<file path="config.mk">
export PLATFORM = asap7
export DESIGN_NAME = encaps_control_unit_flat
export DESIGN_NICKNAME = d
export VERILOG_FILES = /design/src/rtl/encaps_cu_pkg.sv /design/src/rtl/encaps_control_unit_if.sv /design/src/rtl/encaps_control_unit_cu_toggle.sv /design/src/rtl/encaps_control_unit.sv /design/src/flat_wrapper.sv
export SDC_FILE = /design/constraint.sdc
export NUM_CORES = 1
export LEC_CHECK = 0
export BUFFER_PORTS_ARGS = -buffer_cell BUFx3_ASAP7_75t_R
export CORE_MARGIN = 3
export CORE_UTILIZATION = 53
export CORNER = TC
export CTS_CLUSTER_DIAMETER = 20
export DETAILED_ROUTE_END_ITERATION = 8
export PLACE_DENSITY = 0.82
export SLEW_MARGIN = 20
export SYNTH_ARGS = -nofsm -noshare
export SYNTH_HDL_FRONTEND = slang
export SYNTH_HIERARCHICAL = 1
export SYNTH_MINIMUM_KEEP_SIZE = 0
export SYNTH_SLANG_ARGS = --single-unit
</file>
<file path="constraint.sdc">
# times in ps, capacitances in fF
create_clock -name clk -period 560 [get_ports clk]
set_clock_uncertainty 10 [all_clocks]
set_input_delay 84 -clock clk [delete_from_list [all_inputs] [get_ports clk]]
set_output_delay 84 -clock clk [all_outputs]
set_load 3 [all_outputs]
</file>
<file path="src/rtl/encaps_cu_pkg.sv">
// Shared types and default sizing for the NTRU-HRSS encapsulation sequencer.
package encaps_cu_pkg;

    typedef enum logic [3:0] {
        IDLE,
        UNPACK,
        PREP,
        SAMPLE,
        ABSORB,
        PERM,
        BLKEND,
        ANSWER,
        DONE
    } cu_state_t;

    localparam int N_COEF_DEF     = 700;
    localparam int PACK_GROUP_DEF = 5;
    localparam int HASH_BYTES_DEF = 136;

    localparam int COEF_W  = 10;
    localparam int GROUP_W = 3;
    localparam int BYTE_W  = 8;

    // True when a packed byte count closes a SHA3 rate block.
    function automatic logic block_full(input logic [BYTE_W-1:0] b, input int hb);
        return (int'(b) % hb) == 0;
    endfunction

endpackage

</file>
<file path="src/rtl/encaps_control_unit_if.sv">
// Handshake and strobe bundle between the encapsulation sequencer and its datapath.
interface encaps_control_unit_if;

    logic       up_rq0_done;
    logic       hash_fin;
    logic       ovr_rst2;
    logic       halt_n;
    logic       sipo_u_clk;
    logic       sipo_t1_clk;
    logic       sipo_t2_clk;
    logic       sipo_p_clk;
    logic       sipo_p_stop;
    logic       p3_rst;
    logic [1:0] p3_count;
    logic       hash_rst1;
    logic       hash_rst2;
    logic       hash_sp;
    logic       hash_ans;
    logic       hash_keccak;
    logic       hash_clk;
    logic       enc_rst;
    logic       lift_en;

    modport master (
        input  up_rq0_done, hash_fin,
        output ovr_rst2, halt_n, sipo_u_clk, sipo_t1_clk, sipo_t2_clk,
               sipo_p_clk, sipo_p_stop, p3_rst, p3_count,
               hash_rst1, hash_rst2, hash_sp, hash_ans, hash_keccak, hash_clk,
               enc_rst, lift_en
    );

    modport slave (
        output up_rq0_done, hash_fin,
        input  ovr_rst2, halt_n, sipo_u_clk, sipo_t1_clk, sipo_t2_clk,
               sipo_p_clk, sipo_p_stop, p3_rst, p3_count,
               hash_rst1, hash_rst2, hash_sp, hash_ans, hash_keccak, hash_clk,
               enc_rst, lift_en
    );

endinterface

</file>
<file path="src/rtl/encaps_control_unit_cu_toggle.sv">
// Enable-gated one-bit toggler: square strobe while enabled, forced low otherwise.
module cu_toggle (
    input  logic clk,
    input  logic rst,
    input  logic en,
    output logic q
);

    always_ff @(posedge clk or posedge rst) begin
        if (rst) begin
            q <= 1'b0;
        end else begin
            q <= en ? ~q : 1'b0;
        end
    end

endmodule

</file>
<file path="src/rtl/encaps_control_unit.sv">
// Sequencer for NTRU-HRSS encapsulation: unpack, sample/multiply/lift, pack_s3, SHA3 absorb/permute, key release.
module encaps_control_unit
    import encaps_cu_pkg::*;
#(
    parameter int N_COEF     = N_COEF_DEF,
    parameter int PACK_GROUP = PACK_GROUP_DEF,
    parameter int HASH_BYTES = HASH_BYTES_DEF
) (
    input  logic                  clk,
    input  logic                  ovr_rst1,
    encaps_control_unit_if.master bus
);

    cu_state_t          state;
    logic [COEF_W-1:0]  coef;
    logic [GROUP_W-1:0] group;
    logic [BYTE_W-1:0]  byte_cnt;
    logic               stop_q;
    logic               last_q;

    logic       ovr_rst2_q;
    logic       halt_n_q;
    logic       t2_q;
    logic       p_clk_q;
    logic       p_stop_q;
    logic       p3_rst_q;
    logic [1:0] p3_count_q;
    logic       hash_rst1_q;
    logic       hash_rst2_q;
    logic       hash_sp_q;
    logic       hash_ans_q;
    logic       keccak_q;
    logic       enc_rst_q;
    logic       lift_en_q;

    logic u_q;
    logic t1_q;
    logic h_q;

    logic [COEF_W-1:0] coef_inc;
    logic [BYTE_W-1:0] byte_nx;
    logic              coef_last;
    logic              grp_last;
    logic              phase_b;
    logic              blk_end;
    logic              u_en;
    logic              t1_en;
    logic              h_en;

    // In SAMPLE, t1_q high marks cycle A of a coefficient and low marks cycle B.
    always_comb begin
        coef_inc  = coef + 1'b1;
        byte_nx   = byte_cnt + 1'b1;
        coef_last = (coef == COEF_W'(N_COEF - 1));
        grp_last  = (group == GROUP_W'(PACK_GROUP - 1));
        phase_b   = (state == SAMPLE) && !stop_q && !t1_q;
        blk_end   = phase_b && (coef_last || (grp_last && block_full(byte_nx, HASH_BYTES)));
        u_en      = (state == IDLE) || ((state == UNPACK) && !bus.up_rq0_done);
        t1_en     = (state == PREP)
                 || ((state == BLKEND) && !last_q)
                 || ((state == SAMPLE) && !stop_q && !blk_end);
        h_en      = (state == PERM) && !bus.hash_fin;
    end

    cu_toggle u_tog_unpack (.clk(clk), .rst(ovr_rst1), .en(u_en),  .q(u_q));
    cu_toggle u_tog_coef   (.clk(clk), .rst(ovr_rst1), .en(t1_en), .q(t1_q));
    cu_toggle u_tog_hash   (.clk(clk), .rst(ovr_rst1), .en(h_en),  .q(h_q));

    always_ff @(posedge clk or posedge ovr_rst1) begin
        if (ovr_rst1) begin
            state       <= IDLE;
            coef        <= '0;
            group       <= '0;
            byte_cnt    <= '0;
            stop_q      <= 1'b0;
            last_q      <= 1'b0;
            ovr_rst2_q  <= 1'b1;
            halt_n_q    <= 1'b1;
            t2_q        <= 1'b0;
            p_clk_q     <= 1'b0;
            p_stop_q    <= 1'b0;
            p3_rst_q    <= 1'b1;
            p3_count_q  <= 2'd0;
            hash_rst1_q <= 1'b0;
            hash_rst2_q <= 1'b0;
            hash_sp_q   <= 1'b0;
            hash_ans_q  <= 1'b0;
            keccak_q    <= 1'b0;
            enc_rst_q   <= 1'b1;
            lift_en_q   <= 1'b0;
        end else begin
            p_clk_q     <= 1'b0;
            p_stop_q    <= 1'b0;
            hash_rst1_q <= 1'b0;
            hash_rst2_q <= 1'b0;
            hash_sp_q   <= 1'b0;
            hash_ans_q  <= 1'b0;

            case (state)
                IDLE: begin
                    ovr_rst2_q <= 1'b0;
                    state      <= UNPACK;
                end

                UNPACK: begin
                    if (bus.up_rq0_done) begin
                        hash_rst1_q <= 1'b1;
                        enc_rst_q   <= 1'b1;
                        p3_rst_q    <= 1'b1;
                        state       <= PREP;
                    end
                end

                PREP: begin
                    coef       <= '0;
                    group      <= '0;
                    byte_cnt   <= '0;
                    stop_q     <= 1'b0;
                    last_q     <= 1'b0;
                    p3_count_q <= 2'd0;
                    t2_q       <= 1'b0;
                    enc_rst_q  <= 1'b0;
                    p3_rst_q   <= 1'b0;
                    lift_en_q  <= 1'b1;
                    state      <= SAMPLE;
                end

                SAMPLE: begin
                    if (stop_q) begin
                        // Block-full cycle done: hand the rate block to the sponge.
                        stop_q    <= 1'b0;
                        lift_en_q <= 1'b0;
                        hash_sp_q <= 1'b1;
                        state     <= ABSORB;
                    end else if (t1_q) begin
                        p_clk_q <= grp_last;
                    end else begin
                        group <= grp_last ? '0 : group + 1'b1;
                        if (grp_last) begin
                            byte_cnt   <= byte_nx;
                            p3_count_q <= byte_nx[1:0];
                        end
                        if (coef_last) begin
                            last_q <= 1'b1;
                        end else begin
                            coef <= coef_inc;
                        end
                        // Parity holds across a block break; BLKEND reloads it.
                        if (blk_end) begin
                            stop_q   <= 1'b1;
                            p_stop_q <= 1'b1;
                        end else begin
                            t2_q <= coef_inc[0];
                        end
                    end
                end

                ABSORB: begin
                    keccak_q <= 1'b1;
                    state    <= PERM;
                end

                PERM: begin
                    if (bus.hash_fin) begin
                        keccak_q    <= 1'b0;
                        hash_rst2_q <= 1'b1;
                        p3_rst_q    <= 1'b1;
                        state       <= BLKEND;
                    end
                end

                BLKEND: begin
                    p3_rst_q <= 1'b0;
                    if (last_q) begin
                        hash_ans_q <= 1'b1;
                        state      <= ANSWER;
                    end else begin
                        lift_en_q <= 1'b1;
                        t2_q      <= coef[0];
                        state     <= SAMPLE;
                    end
                end

                ANSWER: begin
                    halt_n_q <= 1'b0;
                    t2_q     <= 1'b0;
                    state    <= DONE;
                end

                DONE: begin
                    state <= DONE;
                end

                default: begin
                    state <= IDLE;
                end
            endcase
        end
    end

    assign bus.ovr_rst2    = ovr_rst2_q;
    assign bus.halt_n      = halt_n_q;
    assign bus.sipo_u_clk  = u_q;
    assign bus.sipo_t1_clk = t1_q;
    assign bus.sipo_t2_clk = t2_q;
    assign bus.sipo_p_clk  = p_clk_q;
    assign bus.sipo_p_stop = p_stop_q;
    assign bus.p3_rst      = p3_rst_q;
    assign bus.p3_count    = p3_count_q;
    assign bus.hash_rst1   = hash_rst1_q;
    assign bus.hash_rst2   = hash_rst2_q;
    assign bus.hash_sp     = hash_sp_q;
    assign bus.hash_ans    = hash_ans_q;
    assign bus.hash_keccak = keccak_q;
    assign bus.hash_clk    = h_q;
    assign bus.enc_rst     = enc_rst_q;
    assign bus.lift_en     = lift_en_q;

endmodule

</file>
<file path="src/flat_wrapper.sv">
// flat-port wrapper written by rule: the top's interface ports become plain ports
module encaps_control_unit_flat import encaps_cu_pkg::*;
#(
    parameter int N_COEF     = N_COEF_DEF,
    parameter int PACK_GROUP = PACK_GROUP_DEF,
    parameter int HASH_BYTES = HASH_BYTES_DEF
)
  (clk, ovr_rst1, bus_up_rq0_done, bus_hash_fin, bus_ovr_rst2, bus_halt_n, bus_sipo_u_clk, bus_sipo_t1_clk, bus_sipo_t2_clk, bus_sipo_p_clk, bus_sipo_p_stop, bus_p3_rst, bus_p3_count, bus_hash_rst1, bus_hash_rst2, bus_hash_sp, bus_hash_ans, bus_hash_keccak, bus_hash_clk, bus_enc_rst, bus_lift_en);
  encaps_control_unit_if bus_i ();
  input  logic clk;
  input  logic ovr_rst1;
  input wire logic [$bits(bus_i.up_rq0_done)-1:0] bus_up_rq0_done;
  input wire logic [$bits(bus_i.hash_fin)-1:0] bus_hash_fin;
  output wire logic [$bits(bus_i.ovr_rst2)-1:0] bus_ovr_rst2;
  output wire logic [$bits(bus_i.halt_n)-1:0] bus_halt_n;
  output wire logic [$bits(bus_i.sipo_u_clk)-1:0] bus_sipo_u_clk;
  output wire logic [$bits(bus_i.sipo_t1_clk)-1:0] bus_sipo_t1_clk;
  output wire logic [$bits(bus_i.sipo_t2_clk)-1:0] bus_sipo_t2_clk;
  output wire logic [$bits(bus_i.sipo_p_clk)-1:0] bus_sipo_p_clk;
  output wire logic [$bits(bus_i.sipo_p_stop)-1:0] bus_sipo_p_stop;
  output wire logic [$bits(bus_i.p3_rst)-1:0] bus_p3_rst;
  output wire logic [$bits(bus_i.p3_count)-1:0] bus_p3_count;
  output wire logic [$bits(bus_i.hash_rst1)-1:0] bus_hash_rst1;
  output wire logic [$bits(bus_i.hash_rst2)-1:0] bus_hash_rst2;
  output wire logic [$bits(bus_i.hash_sp)-1:0] bus_hash_sp;
  output wire logic [$bits(bus_i.hash_ans)-1:0] bus_hash_ans;
  output wire logic [$bits(bus_i.hash_keccak)-1:0] bus_hash_keccak;
  output wire logic [$bits(bus_i.hash_clk)-1:0] bus_hash_clk;
  output wire logic [$bits(bus_i.enc_rst)-1:0] bus_enc_rst;
  output wire logic [$bits(bus_i.lift_en)-1:0] bus_lift_en;
  assign bus_i.up_rq0_done = bus_up_rq0_done;
  assign bus_i.hash_fin = bus_hash_fin;
  assign bus_ovr_rst2 = bus_i.ovr_rst2;
  assign bus_halt_n = bus_i.halt_n;
  assign bus_sipo_u_clk = bus_i.sipo_u_clk;
  assign bus_sipo_t1_clk = bus_i.sipo_t1_clk;
  assign bus_sipo_t2_clk = bus_i.sipo_t2_clk;
  assign bus_sipo_p_clk = bus_i.sipo_p_clk;
  assign bus_sipo_p_stop = bus_i.sipo_p_stop;
  assign bus_p3_rst = bus_i.p3_rst;
  assign bus_p3_count = bus_i.p3_count;
  assign bus_hash_rst1 = bus_i.hash_rst1;
  assign bus_hash_rst2 = bus_i.hash_rst2;
  assign bus_hash_sp = bus_i.hash_sp;
  assign bus_hash_ans = bus_i.hash_ans;
  assign bus_hash_keccak = bus_i.hash_keccak;
  assign bus_hash_clk = bus_i.hash_clk;
  assign bus_enc_rst = bus_i.enc_rst;
  assign bus_lift_en = bus_i.lift_en;
  encaps_control_unit #(.N_COEF(N_COEF), .PACK_GROUP(PACK_GROUP), .HASH_BYTES(HASH_BYTES)) u_core (.clk(clk), .ovr_rst1(ovr_rst1), .bus(bus_i));
endmodule
</file>
After elaboration in Yosys (flattened, before gate mapping)
Cells that the tools add are included.
- register bits after elaboration: 45
- latch bits: 0
- RAM bits: 0
- bits in read-only memories: 0
- output and inout bits: 18
- word-level logic and storage cells: 147
- memories kept: 0
- add/subtract/negate cells: 3
- multiply operators: 0
- divide/modulo/power cells: 1
- magnitude comparators: 0
- equal/unequal tests: 20
- shifts and indexed selects: 0
- multiplexer cells: 58
- bitwise operators: 3
- reductions and logical operators: 39
- operators by type and width (cell ; number):
    $logic_not A32 Y1 ; 1
    $mod A9 B9 Y32 const B ; 1
    $pmux W4 S8 ; 1
    $mux W1 ; 30
    $mux W10 ; 3
    $mux W8 ; 3
    $pmux W10 S2 ; 1
    $eq A4 B3 Y1 const B ; 4
    $pmux W8 S2 ; 1
    $ne A2 B2 Y1 const B ; 7
    $mux W3 ; 4
    $mux W4 ; 3
    $reduce_and A3 Y1 ; 4
    $reduce_and A4 Y1 ; 3
    $add A10 B1 Y10 const B ; 1
    $eq A10 B10 Y1 const B ; 1
    $pmux W1 S3 ; 3
    $reduce_bool A3 Y1 ; 3
    $add A8 B1 Y8 const B ; 1
    $eq A4 B2 Y1 const B ; 2
    $logic_and A1 B1 Y1 ; 8
    $pmux W1 S2 ; 4
    $logic_not A1 Y1 ; 6
    $mux W2 ; 3
    other kinds (14) ; 26

Longest topological paths before layout
Gate-level depths: netlist of the first run.
- depth in word-level cells: 10
- depth in mapped cells: 7
- mapped depth without buffers: 7

Modules after synthesis
Netlist of the first run, hierarchy kept.
- modules (own cells, without submodules) (module ; times used ; cells an instance ; area each (sq um) ; seq. area each (sq um)):
    encaps_control_unit ; 1 ; 235 ; 33.024 ; 15.163
    cu_toggle ; 3 ; 5 ; 0.656 ; 0.379

Least setup slack after synthesis of the first run
Ideal clock, no wire load.
- path kind: register -> register
- from: reg u_core.byte_cnt[1]
- to: reg u_core.u_tog_coef.q
- setup time: 7.8 ps
- arrival: 271.4 ps
- required time: 542.2 ps
- path slack: 270.8 ps
- stages on the path, launching flop included: 7
- path buffers: 0
- clock period less this slack: 289.2 ps
- cells stage by stage: DFFASRHQNx1 -> OR3x1 -> OR5x1 -> OR2x2 -> AO21x1 -> AO32x1 -> AND2x4
- longest elaborated chain between the ends: 10
- RTL lines (item ; line ; text):
    start: declaration ; encaps_control_unit.sv:17 ; logic [BYTE_W-1:0] byte_cnt;
    start signal: assignment ; encaps_control_unit.sv:140 ; byte_cnt <= byte_nx;
    $add A8 B1 Y8 ; encaps_control_unit.sv:53 ; byte_nx = byte_cnt + 1'b1;
    $mod A9 B9 Y32 ; encaps_cu_pkg.sv:26 ; return (int'(b) % hb) == 0;
    $logic_not A32 Y1 ; encaps_cu_pkg.sv:26 ;
    $logic_and A1 B1 Y1 ; encaps_control_unit.sv:57 ; blk_end = phase_b && (coef_last || (grp_last && block_full(byte_nx, HASH_BYTES)));
    $logic_or A1 B1 Y1 ; encaps_control_unit.sv:57 ;
    $logic_and A1 B1 Y1 ; encaps_control_unit.sv:57 ;
    $logic_not A1 Y1 ; encaps_control_unit.sv:61 ; || ((state == SAMPLE) && !stop_q && !blk_end);
    $logic_and A1 B1 Y1 ; encaps_control_unit.sv:61 ;
    $logic_or A1 B1 Y1 ; encaps_control_unit.sv:61 ;
    via u_core.t1_en ; encaps_control_unit.sv:47 ; logic t1_en;
    $mux W1 ; encaps_control_unit_cu_toggle.sv:13 ; q <= en ? ~q : 1'b0;
    end signal: assignment ; encaps_control_unit_cu_toggle.sv:13 ;
    end: declaration ; encaps_control_unit_cu_toggle.sv:6 ; output logic q
The timed path passes the listed nets, and every way through them passes these cells.
A chain may end at the register's enable or synchronous reset.

Final worst setup path of the first run
- from: reg u_core.state[0]
- to: reg u_core.byte_cnt[1]
- longest elaborated chain between the ends: 3
- elaborated cells on any way between the ends: 8
- those cells by class: 5 x eq/ne; 1 x mux; 2 x reduce/logical
- RTL lines (item ; line ; text):
    start: declaration ; encaps_control_unit.sv:14 ; cu_state_t state;
    start signal: assignment ; encaps_control_unit.sv:71 ; state <= IDLE;
    start signal: assignment ; encaps_control_unit.sv:102 ; state <= UNPACK;
    start signal: assignment ; encaps_control_unit.sv:110 ; state <= PREP;
    $eq A4 B2 Y1 ; encaps_control_unit.sv:99 ; case (state)
    $ne A2 B2 Y1 (no line) (tied with other cells) ; - ;
    $reduce_and A4 Y1 (no line) ; - ;
Parallel ways exist; a longest one is shown, timed or not.

==> flow_results.xml, run 1 <==
<?xml version="1.0" encoding="UTF-8"?>
<metrics>
  <group name="synthesis">
    <metric name="netlist-cell-type-count" unit="">35</metric>
    <metric name="mappedNetlistArea" unit="µm²">34.99</metric>
    <metric name="postSynthCellCount" unit="">250</metric>
    <metric name="synth_top_area_share" unit="%">46.58</metric>
    <metric name="dominantRegCellSynth" unit="">DFFASRHQNx1</metric>
    <metric name="synth_simple_gate_area_share" unit="%">25.62</metric>
    <metric name="yosysSeqAreaShare" unit="%">46.58</metric>
    <metric name="fraction_of_the_mapped_netlist_area_in_compound_gates" unit="%">16.92</metric>
    <metric name="ys.warnings.count" unit="">36</metric>
    <metric name="synth.largest_area_cell" unit="">DFFASRHQNx1</metric>
    <metric name="synth.top_cells.by_area" unit="">DFFASRHQNx1 (47%), INVx1 (5.1%), AO21x1 (4.5%)</metric>
    <metric name="ys_seq_elements" unit="">43</metric>
    <metric name="synthAdderAreaFrac" unit="%">0</metric>
    <metric name="post-synth-top-count-cell" unit="">DFFASRHQNx1</metric>
    <metric name="post_synth.cell_area_avg" unit="µm²">0.1400</metric>
    <metric name="synthXorXnorAreaFrac" unit="%">1.875</metric>
    <metric name="synth_top_cells_by_count" unit="">DFFASRHQNx1 (43), INVx1 (41), AO21x1 (18), NAND2x1 (13), OR3x1 (13)</metric>
    <metric name="largest_family_of_logic_cells_by_synthesized_area" unit="">simple AND/OR/NAND/NOR gates</metric>
    <metric name="ys_async_rst_share" unit="%">100.0</metric>
  </group>
  <group name="sta">
    <metric name="fin_setup_tns" unit="ps">0</metric>
    <metric name="timing_hold_violations_final" unit="">0</metric>
    <metric name="whs" unit="ps">10.73</metric>
    <metric name="max_slew_margin" unit="%">56.13</metric>
    <metric name="slew_violations" unit="">0</metric>
    <metric name="worst_slew_pin_slew" unit="ps">140.4</metric>
    <metric name="final.period_utilization" unit="%">70.15</metric>
    <metric name="maxClockFrequency" unit="MHz">2546</metric>
    <metric name="setup_repair_after_global_routing_missed_its_margin" unit="">no</metric>
    <metric name="final-setup-viol-count" unit="">0</metric>
    <metric name="final.min_clock_period" unit="ps">392.8</metric>
  </group>
  <group name="clock_network">
    <metric name="cts-resized-gates" unit="">0</metric>
    <metric name="cts.clk_slew.worst_paths" unit="ps">38</metric>
    <metric name="post-cts-setup-buffers" unit="">0</metric>
    <metric name="ctsHtreeMaxLevel" unit="">2</metric>
    <metric name="tritoncts_buffers" unit="">5</metric>
    <metric name="clkSinkCount" unit="">43</metric>
    <metric name="clkLatencyLatePin" unit="ps">55</metric>
    <metric name="ctsHoldBuffers" unit="">0</metric>
    <metric name="cts.path.max_buffers" unit="">2</metric>
    <metric name="cell_at_the_root_of_the_clock_tree" unit="">BUFx2</metric>
    <metric name="tritoncts" unit="">built</metric>
  </group>
  <group name="routing">
    <metric name="avgRoutedWirePerCell" unit="µm">1.664</metric>
    <metric name="dr.first_iter.drc_count" unit="">59</metric>
    <metric name="drt_pre_antenna_iters" unit="">3</metric>
    <metric name="wirelength_m2" unit="µm">227</metric>
    <metric name="wl" unit="µm">609</metric>
    <metric name="antenna_left" unit="">0</metric>
    <metric name="routed-via-count" unit="">2336</metric>
    <metric name="route.detailed.vias_per_inst" unit="">6.383</metric>
    <metric name="drc" unit="">0</metric>
    <metric name="m4_wirelength" unit="µm">72</metric>
    <metric name="wl_m3" unit="µm">287</metric>
  </group>
  <group name="worst_setup_path">
    <metric name="worstPathMaxFanout" unit="">19</metric>
    <metric name="worst_reg2reg_setup_slack" unit="ps">167</metric>
    <metric name="crit_buf_inv" unit="">1</metric>
    <metric name="capture_point_of_the_worst_reg_to_reg_path" unit="">u_core/byte_cnt[1]$_DFFE_PP0P_</metric>
    <metric name="critical_path.slowest_cell" unit="">DFFASRHQNx1</metric>
    <metric name="worst_path_dominant_cell_family" unit="">simple AND/OR/NAND/NOR gates</metric>
    <metric name="worst_setup_path_type" unit="">reg -&gt; reg</metric>
    <metric name="reg2reg_depth" unit="">5</metric>
    <metric name="crit_chain" unit="">INVx2 &gt; AND4x1 &gt; AO221x1 &gt; OR3x1 &gt; AND3x1</metric>
    <metric name="cp_slowest_stage_delay" unit="ps">102</metric>
    <metric name="worst_setup_path_start_kind" unit="">flop</metric>
    <metric name="worstSetupEndpointType" unit="">flop</metric>
    <metric name="regToRegStartpoint" unit="">u_core/state[0]$_DFFE_PP0P_</metric>
    <metric name="worst_ep_required_time" unit="ps">587</metric>
    <metric name="timing.critical_path.arrival" unit="ps">420</metric>
  </group>
  <group name="pwr">
    <metric name="p_leak" unit="µW">0.02769</metric>
    <metric name="power.density" unit="nW/µm²">8494</metric>
    <metric name="vdd_drop_max" unit="mV">2.536</metric>
  </group>
  <group name="floorplan">
    <metric name="die_area" unit="µm²">199.5</metric>
    <metric name="fp.coreArea" unit="µm²">63.42</metric>
    <metric name="die_y" unit="µm">14.13</metric>
    <metric name="die_width" unit="µm">14.13</metric>
    <metric name="row_count" unit="">29</metric>
    <metric name="initial_utilization" unit="%">55.17</metric>
    <metric name="pin_count" unit="">22</metric>
  </group>
  <group name="global_routing">
    <metric name="via_count_of_the_first_global_routing_pass" unit="">2133</metric>
    <metric name="wire_length_of_the_first_global_routing_pass" unit="µm">1011</metric>
    <metric name="maximum_number_of_pins_on_one_net_before_global_route_repair" unit="">20</metric>
    <metric name="grt_overflow" unit="">0</metric>
    <metric name="grt_use_total" unit="%">3.833</metric>
  </group>
  <group name="run">
    <metric name="max_cap_viol_count" unit="">0</metric>
  </group>
  <group name="layout">
    <metric name="drive_above_1_share" unit="%">24.35</metric>
    <metric name="antenna-diode-count" unit="">0</metric>
    <metric name="fillCellCount" unit="">344</metric>
    <metric name="finish.net_count" unit="">311</metric>
    <metric name="area_growth" unit="%">15.04</metric>
  </group>
  <group name="outcome">
    <metric name="outcome" unit="">finished clean</metric>
  </group>
  <group name="hold_path">
    <metric name="worst_hold_path_type" unit="">in -&gt; async</metric>
  </group>
  <group name="place">
    <metric name="post-dp-hpwl" unit="µm">493.5</metric>
    <metric name="place_congestion" unit="">0.5511</metric>
    <metric name="portBuffers" unit="">21</metric>
  </group>
</metrics>
where the power goes:
| group | internal [µW] | total (µW) | leakage (µW) | switching, µW |
|---|---|---|---|---|
| combinational | 76.4 | 173 | 0.0204 | 96.7 |
| sequential | 94.0 | 121 | 0.00649 | 27.1 |
| clock | 20.0 | 47.7 | 0.000784 | 27.7 |
| total | 190 | 342 | 0.0277 | 151 |
area by class of cell:
cell class | count | area [µm²] | area share (%)
tap | 58 | 1.691 | 4.201
clock buffer | 8 | 0.7144 | 1.775
timing repair buffer | 24 | 2.216 | 5.505
multi-input combinational | 147 | 15.54 | 38.61
inverter | 43 | 1.910 | 4.745
tie | 43 | 1.881 | 4.672
sequential | 43 | 16.30 | 40.49
worst max path at each step:
stage | from | endpoint | cells past startpoint
global placement | u_core/state[0]$_DFFE_PP0P_ | u_core/byte_cnt[1]$_DFFE_PP0P_ | 5
CTS | u_core/state[0]$_DFFE_PP0P_ | u_core/byte_cnt[1]$_DFFE_PP0P_ | 5
floorplan | u_core/byte_cnt[1]$_DFFE_PP0P_ | u_core/u_tog_coef/q$_DFF_PP0_ | 6
global route | u_core/state[0]$_DFFE_PP0P_ | u_core/byte_cnt[1]$_DFFE_PP0P_ | 5
finish | u_core/state[0]$_DFFE_PP0P_ | u_core/byte_cnt[1]$_DFFE_PP0P_ | 5
detailed placement | u_core/state[0]$_DFFE_PP0P_ | u_core/byte_cnt[1]$_DFFE_PP0P_ | 5
per-layer routing:
layer  part of all wire [%]  GRT usage (%)  vias up
M6                        0              0        0
M3                       47          7.352      154
M2                       37          8.522     1258
M1                        -              -      905
M7                        0              0        -
M5                      3.6          1.202        0
M4                       12          1.583       19
logic make-up after synthesis:
group / count (synthesis)
other cells: 4
flops: 43
xor+xnor: 4
simple gates: 92
compound gates: 51
buf+inv: 56
sequential cells by signal, indices dropped and copies added (netlist names):
name and flops:
u_core/bus.hash_keccak 1, u_core/bus.enc_rst 1, u_core/u_tog_coef/q 1, u_core/coef 10
u_core/bus.ovr_rst2 1, u_core/group 3, u_core/bus.hash_ans 1, u_core/u_tog_unpack/q 1
u_core/bus.p3_rst 1, u_core/bus.lift_en 1, u_core/bus.hash_rst1 1, u_core/u_tog_hash/q 1
u_core/last_q 1, u_core/state 4, u_core/bus.halt_n 1, u_core/stop_q 1
u_core/bus.sipo_p_stop 1, u_core/bus.sipo_p_clk 1, u_core/bus.hash_rst2 1, u_core/byte_cnt 8
u_core/bus.hash_sp 1, u_core/bus.sipo_t2_clk 1
layout by cell type (no fill, tap or decap), drive strengths merged, types with 2 or more instances in the layout:
cell type   n
XOR2        3
INV        43
AO221       2
AND3       11
OA211       2
AOI21       8
AO32        2
OAI21       6
AO21       18
NAND2      13
DFFASRHQN  43
OA21        7
AND2       17
OR5         6
BUF        32
OR4         6
AO211       2
AND5        3
OR2         6
OR3        13
NOR2        8
AND4        7
TIEHI      43
stage by stage:
step | cell area (µm²) | power [µW] | instances | util (%) | setup WS [ps]
2_1_floorplan | 36.70 | 274.4 | 289 | - | 270.8
6_report | 40.26 | 341.9 | 366 | 63.47 | 167.2
3_3_place_gp | 39.25 | 294.0 | 356 | 61.89 | 186.7
5_1_grt | 40.26 | 356.7 | 366 | 63.47 | 158.4
4_1_cts | 40.26 | 343.1 | 366 | 63.47 | 173.3
3_5_place_dp | 39.54 | 296.7 | 358 | 62.34 | 178.5
worst register-to-register path: stages, from the launching register on:
cell	delay (ps)
DFFASRHQNx1	102
INVx2	40
AND4x1	90
AO221x1	74
OR3x1	33
AND3x1	26
Note: power is estimated with default switching activity, not from simulation.
==> run 2, diff against run 1 <==
ABC_AREA = 1   (was unset)
PLACE_DENSITY = 0.84   (was 0.82)
clock period = 350 ps   (was 560 ps; I/O delays follow)
==> flow_results.xml, run 2 <==
<?xml version="1.0" encoding="UTF-8"?>
<metrics>
  <group name="layout">
    <metric name="antenna-diode-count" unit="">0</metric>
    <metric name="area_growth" unit="%">17.32</metric>
    <metric name="registers_with_the_highest_flip_flop_counts" unit="">u_core/coef: 10 flops, u_core/byte_cnt: 8 flops, u_core/state: 4 flops</metric>
    <metric name="largest_register_ff_count" unit="">10</metric>
    <metric name="finalCoreUtilization" unit="%">66.08</metric>
    <metric name="largest-register" unit="">u_core/coef</metric>
    <metric name="layout.cells.most_common" unit="">INVx1</metric>
    <metric name="most-common-layout-cells" unit="">INVx1 (55), DFFASRHQNx1 (43), TIEHIx1 (43)</metric>
    <metric name="finish.net_count" unit="">345</metric>
    <metric name="fillCellCount" unit="">347</metric>
    <metric name="drive_above_1_share" unit="%">21.93</metric>
  </group>
  <group name="routing">
    <metric name="drt_pre_antenna_iters" unit="">3</metric>
    <metric name="antenna_left" unit="">0</metric>
    <metric name="avgRoutedWirePerCell" unit="µm">1.553</metric>
    <metric name="route.detailed.vias_per_inst" unit="">5.998</metric>
    <metric name="wl" unit="µm">621</metric>
    <metric name="dr.first_iter.drc_count" unit="">43</metric>
    <metric name="routed-via-count" unit="">2399</metric>
    <metric name="drc" unit="">0</metric>
  </group>
  <group name="synthesis">
    <metric name="synth_top_area_share" unit="%">45.03</metric>
    <metric name="post-synth-top-count-cell" unit="">INVx1</metric>
    <metric name="synth_simple_gate_area_share" unit="%">25.13</metric>
    <metric name="synth.largest_area_cell" unit="">DFFASRHQNx1</metric>
    <metric name="largest_family_of_logic_cells_by_synthesized_area" unit="">simple AND/OR/NAND/NOR gates</metric>
    <metric name="netlist-cell-type-count" unit="">38</metric>
    <metric name="synth.top_cells.by_area" unit="">DFFASRHQNx1 (45%), INVx1 (6.6%), NOR2x1 (5.8%)</metric>
    <metric name="synthXorXnorAreaFrac" unit="%">2.255</metric>
    <metric name="fraction_of_the_mapped_netlist_area_in_compound_gates" unit="%">18.53</metric>
    <metric name="yosysSeqAreaShare" unit="%">45.03</metric>
    <metric name="ys_seq_elements" unit="">43</metric>
    <metric name="post_synth.cell_area_avg" unit="µm²">0.1351</metric>
    <metric name="synth_top_cells_by_count" unit="">INVx1 (55), DFFASRHQNx1 (43), NOR2x1 (24), NAND2x1 (19), OAI21x1 (17)</metric>
    <metric name="ys_async_rst_share" unit="%">100.0</metric>
    <metric name="postSynthCellCount" unit="">268</metric>
    <metric name="mappedNetlistArea" unit="µm²">36.20</metric>
    <metric name="synthAdderAreaFrac" unit="%">0</metric>
    <metric name="dominantRegCellSynth" unit="">DFFASRHQNx1</metric>
    <metric name="ys.warnings.count" unit="">36</metric>
  </group>
  <group name="place">
    <metric name="post-dp-hpwl" unit="µm">498.8</metric>
    <metric name="portBuffers" unit="">21</metric>
    <metric name="place_congestion" unit="">0.5702</metric>
  </group>
  <group name="floorplan">
    <metric name="die_area" unit="µm²">203.5</metric>
    <metric name="row_count" unit="">29</metric>
    <metric name="die_width" unit="µm">14.26</metric>
    <metric name="initial_utilization" unit="%">56.33</metric>
    <metric name="pin_count" unit="">22</metric>
    <metric name="fp.coreArea" unit="µm²">64.27</metric>
    <metric name="die_y" unit="µm">14.26</metric>
  </group>
  <group name="worst_setup_path">
    <metric name="worst_ep_required_time" unit="ps">380</metric>
    <metric name="timing.critical_path.arrival" unit="ps">349</metric>
    <metric name="critical_path.slowest_cell" unit="">DFFASRHQNx1</metric>
    <metric name="cp_slowest_stage_delay" unit="ps">88</metric>
    <metric name="worstPathMaxFanout" unit="">6</metric>
    <metric name="crit_chain" unit="">NOR3x2 &gt; NAND3x1 &gt; NOR2x1 &gt; OAI21x1 &gt; NAND2x1 &gt; NAND2x1 &gt; AOI21x1 &gt; OAI21x1 &gt; AND2x4</metric>
    <metric name="worst_setup_path_type" unit="">reg -&gt; reg</metric>
    <metric name="worst_setup_path_start_kind" unit="">flop</metric>
    <metric name="worstSetupEndpointType" unit="">flop</metric>
  </group>
  <group name="sta">
    <metric name="max_slew_margin" unit="%">78.56</metric>
    <metric name="final.min_clock_period" unit="ps">318.3</metric>
    <metric name="timing_hold_violations_final" unit="">0</metric>
    <metric name="fin_setup_tns" unit="ps">0</metric>
    <metric name="slew_violations" unit="">0</metric>
    <metric name="worst_slew_pin_slew" unit="ps">68.60</metric>
    <metric name="setup_repair_after_global_routing_missed_its_margin" unit="">no</metric>
    <metric name="final-setup-viol-count" unit="">0</metric>
    <metric name="maxClockFrequency" unit="MHz">3141</metric>
    <metric name="final.period_utilization" unit="%">90.95</metric>
  </group>
  <group name="pwr">
    <metric name="p_leak" unit="µW">0.02965</metric>
    <metric name="vdd_drop_max" unit="mV">3.994</metric>
    <metric name="power.density" unit="nW/µm²">12550</metric>
  </group>
  <group name="global_routing">
    <metric name="grt_use_total" unit="%">3.775</metric>
    <metric name="wire_length_of_the_first_global_routing_pass" unit="µm">1044</metric>
    <metric name="maximum_number_of_pins_on_one_net_before_global_route_repair" unit="">21</metric>
    <metric name="global_route.usage.m4" unit="%">1.212</metric>
    <metric name="use_m3" unit="%">7.455</metric>
    <metric name="global_route.usage.m2" unit="%">8.746</metric>
    <metric name="gr-max-usage-layer" unit="">M2</metric>
    <metric name="grt_overflow" unit="">0</metric>
    <metric name="via_count_of_the_first_global_routing_pass" unit="">2216</metric>
  </group>
  <group name="hold_path">
    <metric name="worst_hold_path_type" unit="">in -&gt; reg</metric>
  </group>
  <group name="clock_network">
    <metric name="ctsHtreeMaxLevel" unit="">2</metric>
    <metric name="post-cts-setup-buffers" unit="">0</metric>
    <metric name="cts.clk_slew.worst_paths" unit="ps">43</metric>
    <metric name="clkSinkCount" unit="">43</metric>
    <metric name="tritoncts" unit="">built</metric>
    <metric name="clkLatencyLatePin" unit="ps">57</metric>
    <metric name="tritoncts_buffers" unit="">5</metric>
    <metric name="cts.path.max_buffers" unit="">2</metric>
    <metric name="cell_at_the_root_of_the_clock_tree" unit="">BUFx2</metric>
  </group>
  <group name="outcome">
    <metric name="outcome" unit="">finished clean</metric>
  </group>
  <group name="run">
    <metric name="max_cap_viol_count" unit="">0</metric>
  </group>
</metrics>
-- run 2: metrics by stage --
step | hold slack [ps] | instances | setup slack [ps] | total power [µW] | instance area [µm²]
2_1_floorplan | 24.87 | 307 | 49.41 | 418.7 | 37.91
3_3_place_gp | 44.49 | 388 | 45.37 | 465.5 | 41.58
3_5_place_dp | 44.66 | 388 | 40.77 | 469.0 | 41.58
4_1_cts | 11.27 | 400 | 31.96 | 535.5 | 42.47
5_1_grt | 7.699 | 400 | 16.27 | 557.2 | 42.47
6_report | 11.98 | 400 | 31.67 | 533.1 | 42.47
-- run 2: path summary, 6_finish.rpt --
path,from,to,slack (ps),cells after the start
max reg2reg,u_core/byte_cnt[1]$_DFFE_PP0P_,u_core/u_tog_coef/q$_DFF_PP0_,32,9
max in group asynchronous,ovr_rst1,u_core/bus.enc_rst$_DFFE_PP1P_,257,4
min in group asynchronous,ovr_rst1,u_core/u_tog_unpack/q$_DFF_PP0_,13,4
min reg2reg,u_core/bus.ovr_rst2$_DFFE_PP1P_,u_core/bus.ovr_rst2$_DFFE_PP1P_,44,1
min,bus_hash_fin,u_core/bus.hash_rst2$_DFF_PP0_,12,3
max,u_core/byte_cnt[1]$_DFFE_PP0P_,u_core/u_tog_coef/q$_DFF_PP0_,32,9
-- run 2: worst max-delay path, delay by kind of cell, from the launching register on --
family | cells | cell delay (ps)
DFF | 1 | 88
and+or+nand+nor | 6 | 150
AOI/OAI and AO/OA | 3 | 52
-- run 2: cell type report --
class | instances | area [µm²] | area share (%)
clock buffers | 5 | 0.3645 | 0.8582
flip-flops and latches | 43 | 16.30 | 38.38
tie cells | 43 | 1.881 | 4.428
clock inverters | 3 | 0.2333 | 0.5493
multi-input cells | 158 | 16.62 | 39.13
inverters | 59 | 2.726 | 6.420
repair buffers | 31 | 2.654 | 6.248
well taps | 58 | 1.691 | 3.982
-- run 2: timing repair --
action	in CTS	in global routing
hold buffers	4	0
resized for setup	0	0
endpoints found under the hold margin	5	0
-- run 2: power breakdown --
part | leakage (µW) | switching (µW) | internal [µW] | total, µW
Clock | 0.000597 | 49.3 | 18.4 | 67.7
Sequential | 0.00654 | 31.3 | 148 | 179
Combinational | 0.0225 | 168 | 118 | 286
Total | 0.0296 | 248 | 285 | 533
-- run 2: logic make-up after synthesis --
group,after synthesis
xor gates and xnor gates,5
and+or+nand+nor,92
AOI/OAI and AO/OA,61
DFF,43
buffers and inverters,63
other,4
-- run 2: per-layer routing --
metal / up-vias / wire length [µm]
M7: - / 0
M6: 0 / 0
M5: 0 / 7
M4: 10 / 48
M3: 121 / 311
M2: 1320 / 253
M1: 948 / -
==> run 3, diff against run 2 <==
REMOVE_ABC_BUFFERS = 1   (was unset)
==> flow_results.xml, run 3 (synthesis gave the netlist of run 2 again) <==
<?xml version="1.0" encoding="UTF-8"?>
<metrics>
  <group name="outcome">
    <metric name="outcome" unit="">finished clean</metric>
  </group>
  <group name="layout">
    <metric name="antenna-diode-count" unit="">0</metric>
    <metric name="fillCellCount" unit="">327</metric>
    <metric name="finish.net_count" unit="">345</metric>
    <metric name="finalCoreUtilization" unit="%">66.31</metric>
    <metric name="largest-register" unit="">u_core/coef</metric>
    <metric name="registers_with_the_highest_flip_flop_counts" unit="">u_core/coef: 10 flops, u_core/byte_cnt: 8 flops, u_core/state: 4 flops</metric>
    <metric name="layout.cells.most_common" unit="">INVx1</metric>
    <metric name="finalInstanceArea" unit="µm²">42.62</metric>
    <metric name="most-common-layout-cells" unit="">INVx1 (55), DFFASRHQNx1 (43), TIEHIx1 (43)</metric>
    <metric name="drive_above_1_share" unit="%">21.70</metric>
    <metric name="largest_register_ff_count" unit="">10</metric>
    <metric name="area_growth" unit="%">17.72</metric>
  </group>
  <group name="routing">
    <metric name="drt_pre_antenna_iters" unit="">3</metric>
    <metric name="avgRoutedWirePerCell" unit="µm">1.549</metric>
    <metric name="dr.first_iter.drc_count" unit="">67</metric>
    <metric name="wl" unit="µm">618</metric>
    <metric name="drc" unit="">0</metric>
    <metric name="route.detailed.vias_per_inst" unit="">5.940</metric>
    <metric name="antenna_left" unit="">0</metric>
    <metric name="routed-via-count" unit="">2370</metric>
  </group>
  <group name="worst_setup_path">
    <metric name="critical_path.slowest_cell" unit="">DFFASRHQNx1</metric>
    <metric name="regToRegStartpoint" unit="">u_core/byte_cnt[1]$_DFFE_PP0P_</metric>
    <metric name="worst_ep_required_time" unit="ps">379</metric>
    <metric name="crit_buf_inv" unit="">0</metric>
    <metric name="worstSetupEndpointType" unit="">flop</metric>
    <metric name="crit_chain" unit="">NOR3x2 &gt; NAND3x1 &gt; NOR2x1 &gt; OAI21x1 &gt; NAND2x1 &gt; NAND2x1 &gt; AOI21x1 &gt; OAI21x1 &gt; AND2x4</metric>
    <metric name="worst_path_dominant_cell_family" unit="">simple AND/OR/NAND/NOR gates</metric>
    <metric name="worst_setup_path_type" unit="">reg -&gt; reg</metric>
    <metric name="worst_reg2reg_setup_slack" unit="ps">32</metric>
    <metric name="worst_setup_path_start_kind" unit="">flop</metric>
    <metric name="worstPathMaxFanout" unit="">6</metric>
    <metric name="startpoint" unit="">u_core/byte_cnt[1]$_DFFE_PP0P_</metric>
    <metric name="cp_slowest_stage_delay" unit="ps">88</metric>
    <metric name="timing.critical_path.arrival" unit="ps">347</metric>
  </group>
  <group name="clock_network">
    <metric name="post-cts-setup-buffers" unit="">0</metric>
    <metric name="cts.clk_slew.worst_paths" unit="ps">38</metric>
    <metric name="cts.path.max_buffers" unit="">2</metric>
    <metric name="tritoncts_buffers" unit="">5</metric>
    <metric name="tritoncts" unit="">built</metric>
    <metric name="cell_at_the_root_of_the_clock_tree" unit="">BUFx2</metric>
    <metric name="clkLatencyLatePin" unit="ps">54</metric>
    <metric name="clkSinkCount" unit="">43</metric>
    <metric name="ctsHtreeMaxLevel" unit="">2</metric>
  </group>
  <group name="sta">
    <metric name="slew_violations" unit="">0</metric>
    <metric name="worst_slew_pin_slew" unit="ps">65.33</metric>
    <metric name="fin_setup_tns" unit="ps">0</metric>
    <metric name="max_slew_margin" unit="%">79.58</metric>
    <metric name="timing_hold_violations_final" unit="">0</metric>
    <metric name="setup_repair_after_global_routing_missed_its_margin" unit="">no</metric>
    <metric name="final-setup-viol-count" unit="">0</metric>
    <metric name="maxClockFrequency" unit="MHz">3149</metric>
    <metric name="final.period_utilization" unit="%">90.74</metric>
    <metric name="final.min_clock_period" unit="ps">317.6</metric>
  </group>
  <group name="pwr">
    <metric name="pwr-share-comb" unit="%">52.5</metric>
    <metric name="vdd_drop_max" unit="mV">4.101</metric>
    <metric name="switching_share" unit="%">44.47</metric>
    <metric name="p_clk_share" unit="%">14.6</metric>
    <metric name="seq_power_share" unit="%">32.9</metric>
    <metric name="power.density" unit="nW/µm²">12800</metric>
    <metric name="p_leak" unit="µW">0.02994</metric>
    <metric name="power_report.internal_total" unit="µW">302.8</metric>
    <metric name="power.switching" unit="µW">242.5</metric>
  </group>
  <group name="run">
    <metric name="max_cap_viol_count" unit="">0</metric>
  </group>
  <group name="floorplan">
    <metric name="row_count" unit="">29</metric>
    <metric name="die_area" unit="µm²">203.5</metric>
    <metric name="initial_utilization" unit="%">56.33</metric>
    <metric name="pin_count" unit="">22</metric>
    <metric name="die_y" unit="µm">14.26</metric>
    <metric name="fp.coreArea" unit="µm²">64.27</metric>
    <metric name="die_width" unit="µm">14.26</metric>
  </group>
  <group name="global_routing">
    <metric name="grt_overflow" unit="">0</metric>
    <metric name="wire_length_of_the_first_global_routing_pass" unit="µm">1049</metric>
    <metric name="grt_use_total" unit="%">3.795</metric>
    <metric name="via_count_of_the_first_global_routing_pass" unit="">2213</metric>
    <metric name="maximum_number_of_pins_on_one_net_before_global_route_repair" unit="">22</metric>
  </group>
  <group name="place">
    <metric name="post-dp-hpwl" unit="µm">501.5</metric>
    <metric name="post_dp_cell_area" unit="µm²">41.58</metric>
    <metric name="portBuffers" unit="">21</metric>
    <metric name="place_congestion" unit="">0.5517</metric>
  </group>
  <group name="hold_path">
    <metric name="worst_hold_path_type" unit="">in -&gt; async</metric>
  </group>
</metrics>
[run 3: worst paths after layout]
check	to	cells past startpoint
max	u_core/u_tog_coef/q$_DFF_PP0_	9
min	u_core/u_tog_unpack/q$_DFF_PP0_	4
max reg2reg	u_core/u_tog_coef/q$_DFF_PP0_	9
min reg2reg	u_core/bus.ovr_rst2$_DFFE_PP1P_	1
max in group asynchronous	u_core/bus.halt_n$_DFFE_PP1P_	4
min in group clk	u_core/bus.hash_rst2$_DFF_PP0_	3
[run 3: metal layers]
metal  routed length, µm  track usage, %  up-vias  part of all wire, %
M7                     0               0        -                    0
M6                     0               0        0                    0
M3                   307           7.627      133                   50
M1                     -               -      948                    -
M4                    59           1.231       12                  9.5
M2                   243           8.686     1277                   39
M5                     8          0.7500        0                  1.3
[run 3: timing repair]
item	4_1_cts	5_1_grt
gates resized for setup	0	0
hold buffers	3	1
hold endpoints to repair	4	1
[run 3: stage by stage]
| stage | instances | hold WS, ps | total power, µW | setup slack (ps) |
|---|---|---|---|---|
| after global routing | 399 | 11.07 | 570.0 | 20.44 |
| after CTS | 398 | 1.697 | 548.5 | 31.20 |
| final | 399 | 14.34 | 545.3 | 32.42 |
| after detailed placement | 388 | 44.42 | 469.3 | 38.31 |
| after floorplan | 303 | 24.87 | 407.7 | 29.03 |
| after global placement | 388 | 44.33 | 465.8 | 42.08 |
[run 3: cell type report]
type | instances | area, µm² | area share [%]
flip-flops and latches | 43 | 16.30 | 38.25
clock buffers | 7 | 0.7436 | 1.745
well taps | 58 | 1.691 | 3.969
multi-input cells | 158 | 16.62 | 39.00
repair buffers | 31 | 2.654 | 6.226
tie cells | 43 | 1.881 | 4.413
inverters | 59 | 2.726 | 6.398
[run 3: tightest hold or removal path: stages]
cell and delay (ps):
BUFx2 15, BUFx3 17, BUFx2 20, INVx1 9
[run 3: power groups by stage]
stage / sequential (µW) / combinational, µW / clock, µW
2_1_floorplan: 187 / 221 / 0
3_3_place_gp: 183 / 283 / 0
3_5_place_dp: 184 / 285 / 0
4_1_cts: 180 / 288 / 81.1
5_1_grt: 182 / 303 / 85.4
6_report: 180 / 286 / 79.6
